==> config.mk <==
export PLATFORM = ihp-sg13g2
export DESIGN_NAME = cbd_sampler
export DESIGN_NICKNAME = d
export VERILOG_FILES = /design/src/rtl/cbd_sampler.sv
export SDC_FILE = /design/constraint.sdc
export NUM_CORES = 2
export LEC_CHECK = 0
export CORE_MARGIN = 35
export CORE_UTILIZATION = 57
export DETAILED_ROUTE_END_ITERATION = 7
export DONT_BUFFER_PORTS = 1
export MAX_ROUTING_LAYER = Metal4
export PLACE_DENSITY = 0.77
export SLEW_MARGIN = 20
export SYNTH_ARGS = -nofsm -noshare
export SYNTH_HDL_FRONTEND = slang
export SYNTH_SLANG_ARGS = --single-unit
==> constraint.sdc <==
create_clock -name clk -period 23.1 [get_ports clk]
set_input_delay 4.62 -clock clk [delete_from_list [all_inputs] [get_ports clk]]
set_output_delay 4.62 -clock clk [all_outputs]
set_load 0.005 [all_outputs]
==> src/rtl/cbd_sampler.sv <==
// cbd_sampler: centered binomial sampler (eta=2) for the Kyber768 encapsulation path.
// Takes the 1024-bit SHAKE256 PRF string once the XOF reports done. It then streams
// N coefficients, reduced mod Q, over a valid/ready interface.
//
// Ports:
//   clk, rst     system clock, asynchronous active-high reset
//   start        request one polynomial (pulse or level); ignored while busy
//   prf_in       PRF output string, bit i of the stream = prf_in[i]
//   prf_valid    PRF done flag; prf_in stable while high
//   coeff_out    current coefficient in [0, Q-1]
//   coeff_idx    index of coeff_out
//   coeff_valid  coeff_out/coeff_idx valid
//   coeff_ready  downstream accepts when high together with coeff_valid
//   busy         high while waiting for the PRF or emitting
//   done         high once the whole polynomial has been transferred
module cbd_sampler #(
  parameter int Q    = 3329,
  parameter int N    = 256,
  parameter int IN_W = 1024
) (
  input  logic            clk,
  input  logic            rst,
  input  logic            start,
  input  logic [IN_W-1:0] prf_in,
  input  logic            prf_valid,
  output logic [11:0]     coeff_out,
  output logic [7:0]      coeff_idx,
  output logic            coeff_valid,
  input  logic            coeff_ready,
  output logic            busy,
  output logic            done
);

  typedef enum logic [1:0] {
    IDLE = 2'd0,
    ARM  = 2'd1,
    EMIT = 2'd2,
    DONE = 2'd3
  } state_t;

  localparam logic [7:0]  LAST_IDX = 8'(N - 1);
  localparam logic [11:0] Q12      = 12'(Q);

  state_t          state;
  logic [IN_W-1:0] pbuf;

  // a = b0+b1, b = b2+b3. A negative difference maps to Q-|d| with a single subtract.
  function automatic logic [11:0] cbd_map(input logic [3:0] nib);
    logic [1:0] a;
    logic [1:0] b;
    a = {1'b0, nib[0]} + {1'b0, nib[1]};
    b = {1'b0, nib[2]} + {1'b0, nib[3]};
    if (a >= b) cbd_map = {10'd0, a - b};
    else        cbd_map = Q12 - {10'd0, b - a};
  endfunction

  // The buffer shifts down one nibble per transfer, so the next coefficient is always
  // taken from pbuf[7:4]. This replaces a 256-way mux with a fixed tap.
  always_ff @(posedge clk or posedge rst) begin
    if (rst) begin
      state       <= IDLE;
      pbuf        <= '0;
      coeff_out   <= '0;
      coeff_idx   <= '0;
      coeff_valid <= 1'b0;
      busy        <= 1'b0;
      done        <= 1'b0;
    end else begin
      case (state)
        IDLE, DONE, ARM: begin
          if (state == ARM || start) begin
            busy <= 1'b1;
            done <= 1'b0;
            if (prf_valid) begin
              pbuf        <= prf_in;
              coeff_out   <= cbd_map(prf_in[3:0]);
              coeff_idx   <= '0;
              coeff_valid <= 1'b1;
              state       <= EMIT;
            end else begin
              state <= ARM;
            end
          end
        end
        EMIT: begin
          if (coeff_ready) begin
            if (coeff_idx == LAST_IDX) begin
              coeff_valid <= 1'b0;
              busy        <= 1'b0;
              done        <= 1'b1;
              state       <= DONE;
            end else begin
              coeff_idx <= coeff_idx + 8'd1;
              coeff_out <= cbd_map(pbuf[7:4]);
              pbuf      <= pbuf >> 4;
            end
          end
        end
        default: state <= IDLE;
      endcase
    end
  end

endmodule

# Word level (Yosys, flattened, before mapping)
# Cells that the tools add are included.
# totals
output_inout_bits	23
reg_bits	1049
input_bits	1029
word_cells	68
# op_classes
muxes	33
eq_ne	9
reduce_logical	6
n_lt_le_gt_ge	2
add_sub_neg	11
# ops
cell	n
2-to-1 mux 1024 bit	4
case mux 1024 bit (2 select lines)	1
2-to-1 mux 12 bit	6
2-to-1 mux 8 bit	4
case mux 12 bit (2 select lines)	1
subtractor 11 x 3 -> 12 bit, first input constant	2
case mux 8 bit (2 select lines)	1
!= test 2 bit, second input constant	5
adder 1 x 1 -> 2 bit	4
adder 8 x 1 -> 8 bit, second input constant	1
equality test 8 bit, second input constant	1
2-to-1 mux 1 bit	8
2-to-1 mux 2 bit	4
AND reduction 4 bit	2
subtractor 2 bit	4
case mux 1 bit (2 select lines)	3
equality test 2 bit, second input constant	2
>= comparator 2 bit	2
case mux 2 bit (2 select lines)	1
AND reduction 3 bit	1
OR reduction 3 bit	1
equality test 2 x 1 -> 1 bit, second input constant	1
zero test 2 bit	1
logical OR 1 bit	1

# Longest topological paths before layout
# depth
word_depth	7
ltp_mapped	10
ltp_nobuf	5

# Worst setup path after synthesis
# Ideal clock, no wire load.
# synth_path
kind	input to register
startpoint	input port start
endpoint	register coeff_out[8]
required_time_ns	22.982
t_arrival_ns	5.589
path_stages	10
setup_ns	0.118
n_path_buf	6
slack_ns	17.392
path_cell_list	buf_8 > or2_1 > buf_4 > a221oi_1 > a21oi_2 > buf_8 > buf_16 > buf_16 > buf_16 > mux2_1
# synth_via
elab_chain_len	3
# synth_lines
item	line	text
start, declared	23	input logic start,
logical OR 1 bit	71	if (state == ARM || start) begin
!= test 2 bit (no source line)	-	
AND reduction 4 bit (no source line)	-	
end signal, assigned	76	coeff_out <= cbd_map(prf_in[3:0]);
end signal, assigned	94	coeff_out <= cbd_map(pbuf[7:4]);
end, declared	26	output logic [11:0] coeff_out,
# Every way passes these cells.
# A chain may end at the register's enable or synchronous reset.

# Final worst setup path
# layout_path
startpoint	input port prf_valid
endpoint	register pbuf[144]
# layout_via
elab_chain_len	2
# layout_lines
item	line	text
start, declared	25	input logic prf_valid,
!= test 2 bit (no source line)	-	
AND reduction 4 bit (no source line)	-	
end signal, assigned	75	pbuf <= prf_in;
end signal, assigned	95	pbuf <= pbuf >> 4;
end, declared	45	logic [IN_W-1:0] pbuf;
# Every way passes these cells.

==> results.json <==
{
  "outcome": "finished with violations",
  "failed_checks": "max-fanout violations",
  "final.setup.tns_ns": 0,
  "rsz0062_at_grt": "false",
  "crit_path_start_kind": "input port",
  "irDropWorstVdd_mv": 0.9947,
  "num_antenna_cells": 0,
  "power.density_nw_per_um2": 80.66,
  "clkPwrFrac_pct": 20.9,
  "finalWirelength_mm": 219.9,
  "drcViolationCount": 0,
  "grt-ovfl-total": 0,
  "finalHoldViolations": 0,
  "hp-class": "reg -> reg",
  "syn-num-nets": 4506,
  "drv_fanout": 1,
  "cell_internal_pwr_w": 0.006363,
  "finClkSkew_ns": 0.01463,
  "numCtsBuffers": 179,
  "crit_type": "in -> reg",
  "fin_crit_sh_pct": 31.25,
  "dpl_cell_area_sq_um": 92610,
  "num_tap_cells": 0,
  "cp_max_fo": 8,
  "nNetsFinal": 4919,
  "wl_metal3_mm": 103.8,
  "placementRows": 107,
  "ys_seq_elements": 1038,
  "cts_sinks": 1038,
  "grt_pass1_wl_mm": 303.5,
  "synthFlopType": "dfrbpq_1",
  "metal2_length_mm": 110.1,
  "die_y_um": 478.2,
  "slowest_delay_ns": 0.28,
  "final_util_pct": 61.10,
  "dp_slack_ns": 15.46,
  "grt_pass1_vias": 32540,
  "portBuffers": 0,
  "cts_setup_buffers": 0,
  "path_clk_slew_ns": 0.02,
  "layout-drive-gt1-share_pct": 4.729,
  "coreArea_sq_um": 165000,
  "area_delta_synth_final_pct": 6.161,
  "p_comb_share_pct": 28.9,
  "synth_warnings": 1,
  "fin_crit_ns": 7.220,
  "post_cts_resized": 0,
  "start_util_pct": 57.55,
  "grt_max_degree": 17,
  "metal4_length_mm": 5.935,
  "synth.distinct_cells": 30,
  "htreeDepth": 5,
  "swShare_pct": 21.69,
  "drtIter0Drc": 1869,
  "cts_max_path_buffers": 4,
  "ys_seq_area_share_pct": 53.54,
  "syn_avg_cell_area_sq_um": 27.32,
  "antenna_found_initial": 0,
  "clk_latency_ns": 0.42,
  "antenna_left": 0,
  "worst_pin_slew_ns": 0.4466,
  "relSlewSlack_pct": 82.19,
  "path_common_cell": "buf_1",
  "required_ns": 23.39,
  "syn_inst": 3477,
  "crit_slowest_cell": "a21oi_2",
  "avgRoutedWirePerCell_um": 56.51,
  "finalPower_w": 0.008133,
  "first_pass_iters": 4,
  "setup_viol": 0,
  "gp_congestion": 0.7802,
  "via_count": 29870,
  "p_leak_nw": 4922,
  "slew_violations": 0,
  "dp_hpwl_mm": 183.0,
  "power.share.sequential_pct": 50.2,
  "path_cells": "nor2b_1 > a221oi_1 > a21oi_2 > buf_1 > buf_1 > buf_1 > buf_1 > buf_1 > buf_1 > buf_1 > buf_1 > buf_1 > mux2_1",
  "ios": 1052,
  "switchingPower_w": 0.001764,
  "cap_viol_max_count": 0,
  "synthesis.area_sq_um": 94970,
  "cts-root-buf": "buf_16",
  "endpoint_kind": "register",
  "cts_hold_buf": 0,
  "tritoncts": "done",
  "max_freq_mhz": 138.5,
  "viasPerCell": 7.677,
  "dieArea_sq_um": 228700,
  "groute.usage.overall_pct": 16.45,
  "layout_setup_ws_ns": 15.88,
  "die_w_um": 478.2,
  "worstPathArrival_ns": 7.51,
  "stdcell_area_sq_um": 100800
}
==> registers in the layout, summed over array words and instances, names as in the netlist <==
name and flops:
busy 1, coeff_idx 8, coeff_out 5, coeff_valid 1, done 1, pbuf 1020
state 2
==> critical path, delay by kind of cell <==
| kind | cells | cell delay [ns] |
|---|---|---|
| buffers and inverters | 9 | 2.10 |
| AOI/OAI and AO/OA | 2 | 0.44 |
| muxes | 1 | 0.21 |
| and+or+nand+nor | 1 | 0.11 |
==> placed cells by master (no fill, tap or decap), types with 5 or more instances in the layout <==
master    netlist  final
a21o_1         15     15
a21oi_1        13     13
buf_1          71    505
buf_16         83    181
dfrbpq_1     1038   1038
inv_1          10     10
mux2_1       2027   2027
nand2_1        15     15
nand2b_1        5      5
nand3_1        12     12
nand4_1         6      6
nor2_1          9      9
nor2b_1         5      5
o21ai_1        22     22
==> kinds of logic after synthesis <==
kind of cell,share of synthesized area [%]
mux,38.72
flops,53.54
buf+inv,6.407
simple gates,0.6362
compound gates,0.6228
xor+xnor,0.06113
other cells,0.007642
==> synth_stat cells, types with 3 or more instances <==
master | instances | area [sq um]
nor3_1 | 4 | 36.29
buf_8 | 44 | 1038
dfrbpq_1 | 1038 | 50850
buf_16 | 83 | 3765
buf_4 | 6 | 87.09
nand2_1 | 15 | 108.9
nor4_1 | 3 | 32.66
a21o_1 | 15 | 190.5
a21oi_1 | 13 | 117.9
nand3_1 | 12 | 108.9
a221oi_1 | 4 | 58.06
nand2b_1 | 5 | 45.36
buf_2 | 69 | 626.0
mux2_1 | 2027 | 36780
o21ai_1 | 22 | 199.6
buf_1 | 71 | 515.3
nor2_1 | 9 | 65.32
nor2b_1 | 5 | 45.36
or2_1 | 4 | 36.29
nand4_1 | 6 | 65.32
inv_1 | 10 | 54.43
xnor2_1 | 4 | 58.06
==> power groups by stage <==
stage,logic [W],clock network (W),registers [W]
after CTS,0.00234,0.00170,0.00408
final,0.00235,0.00170,0.00408
after global placement,0.00225,0,0.00407
after global routing,0.00250,0.00176,0.00415
after detailed placement,0.00233,0,0.00409
after floorplan,0.00233,0,0.00413
==> through the flow <==
step	hold WS [ns]	cells
2_1_floorplan	0.2626	3477
3_3_place_gp	0.2799	3709
3_5_place_dp	0.2843	3709
4_1_cts	0.2951	3891
5_1_grt	0.3137	3891
6_report	0.2950	3891
==> layout make-up <==
cell class              instances  area, sq um
fillers                      7183        64190
repair buffers                505         3665
clock inverters                 1        7.258
clock buffers                 181         8210
inverters                      10        54.43
flip-flops and latches       1038        50850
multi-input cells            2155        38030
tie cells                       1        7.258
==> path summary, 6_finish.rpt <==
| path | startpoint | to | cells after the start | slack [ns] |
|---|---|---|---|---|
| max in group asynchronous | rst | pbuf[947] | 9 | 16.73 |
| worst max-delay path | prf_valid | pbuf[144] | 13 | 15.88 |
| worst min-delay path | pbuf[1016] | pbuf[1016] | 2 | 0.29 |
| worst max register to register | coeff_idx[1] | pbuf[144] | 13 | 19.59 |
| min in group asynchronous | rst | pbuf[648] | 1 | 4.50 |
| worst min register to register | pbuf[1016] | pbuf[1016] | 2 | 0.29 |
==> routing by layer <==
metal,global-route usage [%],share of wire [%],up-vias
Metal5,-,0,-
Metal1,-,-,14300
Metal3,20.34,47,572
Metal4,0.3445,2.7,0
Metal2,27.76,50,14990
(Power assumes the default switching activity.)
